## src/rtl/switch_pkg.sv

```systemverilog
// switch_pkg: shared constants and types for the N-port address switch.
//   - default parameter values for switch_nport
//   - port_w(): width of the port index derived from the port count
//   - pkt_t: the {addr, data} packet layout (default widths) stored in
//     each output FIFO
package switch_pkg;

  localparam int NUM_PORTS_DEF  = 4;
  localparam int ADDR_W_DEF     = 8;
  localparam int DATA_W_DEF     = 16;
  localparam int FIFO_DEPTH_DEF = 4;
  localparam int DROP_CNT_W     = 16;

  // Number of address MSBs that select the destination port.
  function automatic int port_w(input int n);
    int w;
    w = 0;
    while ((1 << w) < n) w++;
    return (w < 1) ? 1 : w;
  endfunction

  typedef struct packed {
    logic [ADDR_W_DEF-1:0] addr;
    logic [DATA_W_DEF-1:0] data;
  } pkt_t;

endpackage

```

## src/rtl/switch_fifo.sv

```systemverilog
// switch_fifo: synchronous FIFO with extra-MSB pointers.
//   clk, rst     : clock, synchronous active-high reset (pointers only)
//   push, wdata  : write request; ignored while full
//   pop, rdata   : read request; rdata always shows the head entry
//   full, empty  : occupancy flags
module switch_fifo
  import switch_pkg::*;
#(
  parameter int WIDTH = ADDR_W_DEF + DATA_W_DEF,
  parameter int DEPTH = FIFO_DEPTH_DEF
) (
  input  logic             clk,
  input  logic             rst,
  input  logic             push,
  input  logic             pop,
  input  logic [WIDTH-1:0] wdata,
  output logic [WIDTH-1:0] rdata,
  output logic             full,
  output logic             empty
);

  localparam int AW = $clog2(DEPTH);

  logic [AW:0]      wr_ptr;
  logic [AW:0]      rd_ptr;
  logic [WIDTH-1:0] mem [DEPTH];
  logic             wr_en;
  logic             rd_en;

  // Pointers wrap modulo 2*DEPTH; the MSB distinguishes full from empty.
  assign full  = (wr_ptr[AW-1:0] == rd_ptr[AW-1:0]) && (wr_ptr[AW] != rd_ptr[AW]);
  assign empty = (wr_ptr == rd_ptr);

  // A full FIFO refuses the push even when a pop happens in the same cycle.
  assign wr_en = push && !full && !rst;
  assign rd_en = pop && !empty && !rst;

  always_ff @(posedge clk) begin
    if (rst) begin
      wr_ptr <= '0;
      rd_ptr <= '0;
    end else begin
      if (wr_en) wr_ptr <= wr_ptr + (AW+1)'(1);
      if (rd_en) rd_ptr <= rd_ptr + (AW+1)'(1);
    end
  end

  always_ff @(posedge clk) begin
    if (wr_en) mem[wr_ptr[AW-1:0]] <= wdata;
  end

  assign rdata = mem[rd_ptr[AW-1:0]];

endmodule

```

## src/rtl/switch_nport.sv

```systemverilog
// switch_nport: routes {addr, data} packets to one of NUM_PORTS output
// FIFOs selected by the address MSBs.
//   clk, rst          : clock, synchronous active-high reset
//   addr, data, vld   : input packet; rdy accepts it (vld && rdy)
//   out_addr/out_data : per-port head packet, port p at [p*W +: W]
//   out_vld, out_rdy  : per-port handshake
//   drop_cnt          : per-port saturating drop counters (SWITCH_DROP_EN only)
// Build option SWITCH_DROP_EN: rdy is tied high and packets for a full FIFO
// are discarded and counted instead of back-pressuring the input.
module switch_nport
  import switch_pkg::*;
#(
  parameter int NUM_PORTS  = NUM_PORTS_DEF,
  parameter int ADDR_W     = ADDR_W_DEF,
  parameter int DATA_W     = DATA_W_DEF,
  parameter int FIFO_DEPTH = FIFO_DEPTH_DEF
) (
  input  logic                        clk,
  input  logic                        rst,
  input  logic [ADDR_W-1:0]           addr,
  input  logic [DATA_W-1:0]           data,
  input  logic                        vld,
  output logic                        rdy,
  output logic [NUM_PORTS*ADDR_W-1:0] out_addr,
  output logic [NUM_PORTS*DATA_W-1:0] out_data,
  output logic [NUM_PORTS-1:0]        out_vld,
  input  logic [NUM_PORTS-1:0]        out_rdy
`ifdef SWITCH_DROP_EN
  ,
  output logic [NUM_PORTS*DROP_CNT_W-1:0] drop_cnt
`endif
);

  localparam int PW = port_w(NUM_PORTS);
  localparam int PKT_W = ADDR_W + DATA_W;

  logic [PW-1:0]        dest;
  logic [NUM_PORTS-1:0] full;
  logic [NUM_PORTS-1:0] empty;
  logic [NUM_PORTS-1:0] push;
  logic [NUM_PORTS-1:0] pop;

  assign dest = addr[ADDR_W-1 -: PW];

  // rdy depends only on the FIFO addressed by the presented packet, so a
  // stalled port never blocks traffic to other ports.
`ifdef SWITCH_DROP_EN
  assign rdy = 1'b1;
`else
  assign rdy = !full[dest];
`endif

  genvar p;
  generate
    for (p = 0; p < NUM_PORTS; p++) begin : g_port
      logic [PKT_W-1:0] head;

      assign push[p]    = vld && rdy && (dest == PW'(p));
      assign pop[p]     = out_rdy[p] && !empty[p];
      assign out_vld[p] = !empty[p];
      assign out_addr[p*ADDR_W +: ADDR_W] = head[PKT_W-1 -: ADDR_W];
      assign out_data[p*DATA_W +: DATA_W] = head[DATA_W-1:0];

      switch_fifo #(
        .WIDTH (PKT_W),
        .DEPTH (FIFO_DEPTH)
      ) u_fifo (
        .clk   (clk),
        .rst   (rst),
        .push  (push[p]),
        .pop   (pop[p]),
        .wdata ({addr, data}),
        .rdata (head),
        .full  (full[p]),
        .empty (empty[p])
      );

`ifdef SWITCH_DROP_EN
      logic [DROP_CNT_W-1:0] cnt;

      always_ff @(posedge clk) begin
        if (rst) begin
          cnt <= '0;
        end else if (push[p] && full[p] && (cnt != {DROP_CNT_W{1'b1}})) begin
          cnt <= cnt + DROP_CNT_W'(1);
        end
      end

      assign drop_cnt[p*DROP_CNT_W +: DROP_CNT_W] = cnt;
`endif
    end
  endgenerate

endmodule

```

## config.mk

```make
export PLATFORM = asap7
export DESIGN_NAME = switch_nport
export DESIGN_NICKNAME = d
export VERILOG_FILES = /design/src/rtl/switch_pkg.sv /design/src/rtl/switch_fifo.sv /design/src/rtl/switch_nport.sv
export SDC_FILE = /design/constraint.sdc
export NUM_CORES = 1
export LEC_CHECK = 0
export BUFFER_PORTS_ARGS = -buffer_cell BUFx2_ASAP7_75t_R
export CAP_MARGIN = 0
export CORE_MARGIN = 1
export CORE_UTILIZATION = 56
export CORNER = TC
export CTS_BUF_LIST = BUFx16f_ASAP7_75t_R
export DETAILED_ROUTE_END_ITERATION = 6
export HOLD_SLACK_MARGIN = 8.0
export PLACE_DENSITY = 0.72
export SLEW_MARGIN = 20
export SYNTH_ARGS = -nofsm -noshare
export SYNTH_HDL_FRONTEND = slang
export SYNTH_SLANG_ARGS = --single-unit
```

## constraint.sdc

```tcl
# times in ps, capacitances in fF
create_clock -name clk -period 310 [get_ports clk]
set_input_delay 31 -clock clk [delete_from_list [all_inputs] [get_ports clk]]
set_output_delay 31 -clock clk [all_outputs]
set_load 2 [all_outputs]
```

Word-level counts from Yosys, hierarchy flattened --
Memories as Yosys holds them, arrays and structs flattened. A register that Yosys moved wholly into a read port is not among the register bits. Index checks and enable logic that the tools add are counted.
Storage, ports and cells: bits in registers 24, RAM bits 384, bits of input ports 31, word-level logic and storage cells 94, memories 4
Memory list:
- g_port[0].u_fifo.mem | depth 4, bits a word 24, read ports 1, clocked after memory_dff 1, wr ports 1, RTL line switch_fifo.sv:26 | logic [WIDTH-1:0] mem [DEPTH];
- g_port[1].u_fifo.mem | depth 4, bits a word 24, read ports 1, clocked after memory_dff 1, wr ports 1, RTL line switch_fifo.sv:26
- g_port[2].u_fifo.mem | depth 4, bits a word 24, read ports 1, clocked after memory_dff 1, wr ports 1, RTL line switch_fifo.sv:26
- g_port[3].u_fifo.mem | depth 4, bits a word 24, read ports 1, clocked after memory_dff 1, wr ports 1, RTL line switch_fifo.sv:26
Operators by class: add/subtract/negate cells 8, $lt $le $gt $ge 1, eq/ne operators 15, multiplexer cells 18, reduce and logical (&&, ||, !) cells 40
Operators with widths (count):
- $logic_and 1x1->1 | 29
- $add 3x1->3 const B | 8
- $mux 2 | 8
- $eq 3x3->1 | 4
- $logic_not 1->1 | 10
- $mux 1 | 9
- $eq 2x2->1 | 4
- $eq 2x2->1 const B | 2
- $ne 1x1->1 | 4
- $lt 2x3->1 const B | 1
- $bmux 1 s2 | 1
- $eq 2x1->1 const B | 1
- $logic_not 2->1 | 1

Depth between registers and ports, before layout --
Gate-level depths: netlist (run 1).
depth in word-level cells 11, depth in mapped cells 8

Cells and area by module --
Synthesis (run 1) repeated with hierarchy kept, for this count alone.
Second synthesis, totals: cells, all modules 2274, area, all modules 298.540 µm²
Modules (own cells, without submodules):
- switch_fifo (g_port[0].u_fifo ...) | instances 2, cells each 563, area each 74.212 µm², sequential area each 30.326 µm²
- switch_fifo (g_port[2].u_fifo ...) | instances 2, cells each 563, area each 74.198 µm², sequential area each 30.326 µm²
- switch_nport | instances 1, cells each 22, area each 1.720 µm², sequential area each 0.000 µm²

Worst setup path after synthesis (run 1) --
OpenSTA, ideal clock, no wires.
path type flip-flop to flip-flop, from reg g_port[2].u_fifo.wr_ptr[0], to mem g_port[2].u_fifo.mem[2][10] (netlist name), arrival time 268.4 ps, required time 292.0 ps, setup slack 23.6 ps, cell stages (with the launch flop) 8, path buffers 2, cells stage by stage DFFHQNx1 XNOR2x2 AND3x2 OR5x1 BUFx6f BUFx6f NAND2x1 OA21x2
On the way: word-level cells in the longest chain between the ends 11, elaborated cells on any way between the ends 12
RTL lines:
- from (decl) | RTL line switch_fifo.sv:24 | logic [AW:0] wr_ptr;
- from (signal assigned) | RTL line switch_fifo.sv:43 | if (wr_en) wr_ptr <= wr_ptr + (AW+1)'(1);
- $eq 2x2->1 | RTL line switch_fifo.sv:31 | assign full = (wr_ptr[AW-1:0] == rd_ptr[AW-1:0]) && (wr_ptr[AW] != rd_ptr[AW]);
- $logic_and 1x1->1 | RTL line switch_fifo.sv:31
- $bmux 1 s2 | RTL line switch_nport.sv:50 | assign rdy = !full[dest];
- $mux 1 (implied by the code) | RTL line switch_nport.sv:50
- $logic_not 1->1 | RTL line switch_nport.sv:50
- $logic_and 1x1->1 (2 in a row) | RTL line switch_nport.sv:58 | assign push[p] = vld && rdy && (dest == PW'(p));
- $logic_and 1x1->1 (2 in a row) | RTL line switch_fifo.sv:35 | assign wr_en = push && !full && !rst;
- $mux 1 | RTL line switch_fifo.sv:49 | if (wr_en) mem[wr_ptr[AW-1:0]] <= wdata;
- $mux 1 (implied by the code) | RTL line switch_fifo.sv:49
- to (decl) | RTL line switch_fifo.sv:26
Several ways; a longest one is shown, not always the timed one. The select of a mux whose other input is x is not followed.

==> results of run 1 <==
-- critical path, delay by kind of cell, from the launching register on --
family / cells / cell delay [ps]
buffers and inverters: 3 / 76
flip-flops: 1 / 74
AO/OA/AOI/OAI: 2 / 62
AND/OR/NAND/NOR: 1 / 8
-- registers in the layout, indices dropped and copies added, names as in the netlist, named ones only --
name and count:
g_port.u_fifo.mem 384, g_port.u_fifo.rd_ptr 12, g_port.u_fifo.wr_ptr 12
-- synthesized netlist by cell type (all sizes together) (5+ instances only) --
library cell	instances	area share (%)
OR5	6	0.25
XOR2	13	0.76
AND3	37	1.2
NAND3	5	0.34
BUF	169	5.9
XNOR2	15	0.89
OA21	242	9.0
DFFHQN	416	44
AND4	5	0.19
OR4	5	0.19
OR3	9	0.29
AND2	22	0.70
NAND2	367	12
OA211	97	4.1
AO21	305	9.7
NOR2	194	6.2
INV	237	3.8
-- cell usage in the layout (no fill, tap or decap), types with 5 or more instances in the layout --
cell,Yosys,final
NAND2x1,367,328
INVx2,1,12
BUFx6f,27,19
INVx1,235,234
NAND2x2,0,39
AO21x1,305,305
XOR2x2,13,13
OR5x1,6,6
AND4x1,5,5
BUFx4f,2,10
OA21x2,242,242
BUFx16f,0,33
OR3x1,9,9
NOR2x1,194,194
BUFx3,29,139
XNOR2x2,11,11
AND3x1,34,34
BUFx12f,8,22
BUFx10,0,6
AND2x2,22,22
OA211x2,97,97
DFFHQNx1,416,412
BUFx2,103,55
OR4x1,5,5
-- area by class of cell --
cell class	instances	area share [%]
sequential	416	39.6
inverter	237	3.42
timing repair buffer	265	10.1
tap	162	1.54
clock inverter	13	0.243
multi-input combinational	1338	42.4
clock buffer	25	2.62
-- through the flow --
stage / hold slack [ps] / cell area (µm²)
floorplan: 27.9 / 275
global placement: 50.7 / 280
detailed placement: 50.7 / 280
CTS: 8.23 / 303
global route: 8.76 / 306
finish: 12.7 / 306
-- worst max path at each step --
stage,start,to,slack (ps),depth (start not counted)
final,register,out_data[33],-19,6
after global routing,g_port[1].u_fifo.rd_ptr[2],rdy,-28,6
after CTS,g_port[1].u_fifo.rd_ptr[2],rdy,-18,6
after detailed placement,rst,g_port[1].u_fifo.mem[1][15],13,7
after global placement,rst,g_port[1].u_fifo.mem[1][11],20,7
after floorplan,g_port[2].u_fifo.wr_ptr[0],g_port[2].u_fifo.mem[2][10],24,7
-- kinds of logic (layout without fill, tap and decap cells) --
kind of cell	after synthesis	after routing	synth area share, %
and+or+nand+nor	656	656	21.2
DFF	416	416	44.0
xor gates and xnor gates	28	28	1.65
AOI/OAI and AO/OA	654	654	23.4
buffers and inverters	406	540	9.70
-- routing by layer --
metal  GRT usage (%)  share of wire, %
M7                 0                 0
M6                 0                 0
M5              1.63               2.4
M4              2.05               9.5
M3              23.4                49
M2              27.9                39
-- repair_timing --
action                                  CTS  global route
setup buffers                            22             2
endpoints found under the setup margin   97           126
cloned                                   29            12
resized for setup                       204            42
hold buffers                             18             1
pin swaps                                 6             5
hold endpoints to repair                 75             2
-- power by group through the flow --
stage | logic [µW] | registers, µW | clock network, µW
after floorplan | 580 | 1980 | 0
after global placement | 752 | 1980 | 0
after detailed placement | 756 | 1980 | 0
after CTS | 815 | 1940 | 1120
after global routing | 855 | 1940 | 1160
final | 814 | 1930 | 1110
==> run metrics, run 1 <==
crit path max fanout 6; Power Total approximately 3900 µW; Setup TNS -822 ps; Final Non-Filler Cells 2456; RSZ-0062 raised after global routing true; drt first pass iters 4; Vias 18000; Data arrival, critical path roughly 300 ps; Multi-input gate area about 130 µm²; clock share of power ~29%; Max stage delay on crit path 74 ps; run status finished, violations left; slowest stage cell on the critical path DFFHQNx3; average routed wire per standard cell approximately 2.3 µm; layout cell share with drive strength beyond 1 between 30 and 40%; Cells after DPL ~2300; WL final ~5700 µm; vias in the first global route between 15000 and 20000; asr flop ratio synth 0%; Internal Pwr Total between 2000 and 3000 µW; sw power around 1000 µW; H-tree depth 1; core area 484 µm²; logic gate share of total power around a fifth; GRT Util Overall ~11%; DRC violations left 0; Max VDD drop about 5.9 mV; number of buffers created by CTS 22; die extent in x approximately 24 µm; Rows a little over 80; reg2reg path depth 7; Remaining Overflow, GRT 0; Most used DFF post-synth DFFHQNx1; RePlAce Congestion roughly 0.55; failing checks negative setup slack; vias per cell about 7.3; worst clock skew 7.90 ps; yosys warns 1; Setup crit end kind output pin; HPWL after DPL 3170 µm; Pleak around 0.33 µW; first-pass GRT wire length ~8600 µm; achievable frequency slightly above 3 GHz; pre-CTS setup slack 13.2 ps; TritonCTS clock tree built; Hold Path End g_port[0].u_fifo.mem[0][16]; Final #Nets about 2300; Final Core Density around 63%; Starting Density between 50% and 60%; Synth cell types 32; register area share after synthesis 44.0%; transition time of the tightest slew-check pin around 120 ps; full die area 585 µm²; Seq cells post-synth approximately 420; Post-Syn Area roughly 280 µm²; Hold Startpoint addr[0]; crit-path cells BUFx12f > BUFx24 > NAND2x1 > OA211x2 > AO21x1 > BUFx3; ant diodes 0; setup violators final 97; clk sinks around 420; Final Slew Violations 0; CP Launch Type register; worst skew pair latency ~76 ps; final worst-path cycle share 106%; Ports 132; final hold vios 0; Mean Syn Cell Area 0.128 µm²; Syn Inst Count between 2000 and 2500; worst hold stages 2; 1st-iter DRT viols 290; Flop pwr share between 50% and 60%; Final WS setup -18.9 ps; CP required between 200 and 300 ps; max_slew headroom 62.9%; PwrDens between 10000 and 15000 nW/µm²; Reg area roughly 120 µm²; ANT nets after route 0; R2R Path End g_port[1].u_fifo.mem[3][1]; R2R setup slack -0.2 ps; area grow syn2layout 11.2%; Root Driver BUFx16f; Reg2Reg Launch Point g_port[1].u_fifo.wr_ptr[0]; Clock Tree Buf Depth 3; largest net degree at the start of global routing 47; shortest period the worst path allows around 330 ps; Hold Crit Class in -> reg; M4 WL between 500 and 600 µm; # fillers about 2400; Mapped Nets between 2000 and 2500; CTS clk-pin slew, worst paths between 15 and 20 ps; Die H between 20 and 25 µm; Crit Path Category reg -> out; port bufs about 130; routed length on M3 approximately 2800 µm; Sw Share about a quarter; # Max-Cap Violations 0; WL M2 ~2200 µm
Power figures use the tool's default switching activity.
==> run 2: changes to the inputs <==
--- a/config.mk
+++ b/config.mk
@@ -11,6 +11,7 @@
 export CORE_UTILIZATION = 56
 export CORNER = TC
 export CTS_BUF_LIST = BUFx16f_ASAP7_75t_R
+export CTS_CLUSTER_SIZE = 8
 export DETAILED_ROUTE_END_ITERATION = 6
 export HOLD_SLACK_MARGIN = 8.0
 export PLACE_DENSITY = 0.72
==> constraint.sdc (replaced) <==
# times in ps, capacitances in fF
create_clock -name clk -period 380 [get_ports clk]
set_input_delay 19 -clock clk [delete_from_list [all_inputs] [get_ports clk]]
set_output_delay 19 -clock clk [all_outputs]
set_load 2 [all_outputs]
==> run metrics, run 2 (synthesis results as in run 1) <==
run status finished, final reports clean; Reg2Reg Launch Point g_port[2].u_fifo.wr_ptr[0]; crit-path cells BUFx6f > OA211x2 > AO21x1 > BUFx2; die extent in x between 20 and 25 µm; # fillers 2467; CP Launch Type register; CP required ~360 ps; TritonCTS clock tree built; pre-CTS setup slack just over 60 ps; transition time of the tightest slew-check pin between 150 and 200 ps; RSZ-0062 raised after global routing false; Clock Tree Buf Depth 3; R2R Path End g_port[2].u_fifo.mem[2][14]; layout cell share with drive strength beyond 1 around 30%; Reg area approximately 120 µm²; vias in the first global route between 15000 and 20000; Final Non-Filler Cells approximately 2500; Non-Filler Cell Area, Final ~300 µm²; area grow syn2layout 9.80%; cell family with most CP delay compound AO/OA/AOI/OAI gates; Crit Path Category reg -> out; Hold Startpoint data[5]; Max stage delay on crit path a little under 70 ps; max_slew headroom between 30% and 40%; slowest stage cell on the critical path OA211x2; 1st-iter DRT viols around 390; RePlAce Congestion ~0.54; Root Driver BUFx16f; core area 484 µm²; shortest period the worst path allows 378 ps; DRC violations left 0; setup violators final 0; CTS clk-pin slew, worst paths roughly 10 ps; Remaining Overflow, GRT 0; GRT Util Overall 10.9%; M4 WL ~460 µm; WL final ~5300 µm; routed length on M3 about 2500 µm; Setup TNS 0 ps; reg2reg path depth 6; # Max-Cap Violations 0; leading cell types in the layout, fill and taps excluded 412 x DFFHQNx1, 367 x NAND2x1, 305 x AO21x1; crit path max fanout 96; Multi-input gate area 127 µm²; ant diodes 0; Final WS setup 1.68 ps; commonest non-fill, non-tap cell in the layout DFFHQNx1; Rows 81; H-tree depth 2; R2R setup slack about 56 ps; average routed wire per standard cell 2.15 µm; final hold vios 0; Die H roughly 24 µm; worst skew pair latency between 80 and 90 ps; full die area around 580 µm²; Final Slew Violations 0; Placement Cell Area approximately 280 µm²; max reg flops between 300 and 400; HPWL after DPL roughly 3200 µm; first-pass GRT wire length approximately 8400 µm; Hold Crit Class in -> reg; Setup crit end kind output pin; highest routed layer M5; Final #Nets around 2300; worst clock skew between 10 and 15 ps; Max VDD drop between 5 and 6 mV; ANT nets after route 0; largest net degree at the start of global routing 97; Hold Path End g_port[0].u_fifo.mem[0][5]; worst hold stages 3; drt first pass iters 4; achievable frequency 2.64 GHz; Starting Density between 50% and 60%; Ports 132; WL M2 2180 µm; Cells after DPL ~2300; Final Core Density 62.5%; number of buffers created by CTS between 50 and 60; vias per cell 7.24; Critical path buffers and inverters 2; Vias around 18000; port bufs between 100 and 150; final worst-path cycle share between 90% and 100%; Post-CTS Setup Bufs 0; Pleak roughly 0.3 µW; PwrDens about 13000 nW/µm²; Data arrival, critical path 359 ps; clk sinks approximately 420
## run 2: cell types whose count changed in the layout (fill, tap and decap cells not counted), sizes merged
| cell | previous run | this run |
|---|---|---|
| BUF | 290 | 275 |
| INV | 250 | 286 |
## run 2: worst max-delay path by stage
stage | from | end | slack [ps] | depth (start not counted)
global placement | g_port[3].u_fifo.wr_ptr[1] | g_port[3].u_fifo.mem[3][14] | 69 | 6
detailed placement | g_port[3].u_fifo.wr_ptr[1] | g_port[3].u_fifo.mem[3][11] | 61 | 6
floorplan | g_port[2].u_fifo.wr_ptr[0] | g_port[2].u_fifo.mem[2][10] | 94 | 7
CTS | register | out_data[3] | 8 | 5
finish | register | out_data[22] | 2 | 4
global route | register | out_addr[22] | 4 | 4
## run 2: through the flow
stage	hold slack, ps	total power [µW]
2_1_floorplan	15.9	2080
3_3_place_gp	50.5	2230
3_5_place_dp	50.8	2230
4_1_cts	8.20	3890
5_1_grt	9.87	3980
6_report	8.06	3870
## run 2: routing by layer
metal,vias up,global-route usage [%]
M7,-,0
M6,0,0
M5,0,2.62
M4,155,2.05
M3,830,21.9
M2,9776,26.9
M1,7174,-
## run 2: power by group
group	leakage (µW)	internal (µW)	switching (µW)	total [µW]
logic	0.176	350	270	620
clock network	0.0316	1080	585	1660
registers	0.0913	1500	88.5	1590
total	0.298	2930	944	3870
## run 2: worst reg2reg max path: stages, from the launching register on
cell      delay (ps)
DFFHQNx1          70
XNOR2x2           48
AND3x2            27
OR5x1             50
BUFx6f            34
NAND2x1           49
OA21x2            25
## run 2: what timing repair did
item,4_1_cts,5_1_grt
resized for setup,0,1
hold buffers,48,0
endpoints found under the hold margin,362,0
endpoints found under the setup margin,0,1
## run 2: final cells by class
cell class / count / area share, %
multi-input cells: 1338 / 42.1
inverters: 237 / 3.44
repair buffers: 216 / 5.72
flip-flops and latches: 416 / 40.1
clock inverters: 49 / 0.742
well taps: 162 / 1.56
clock buffers: 59 / 6.26
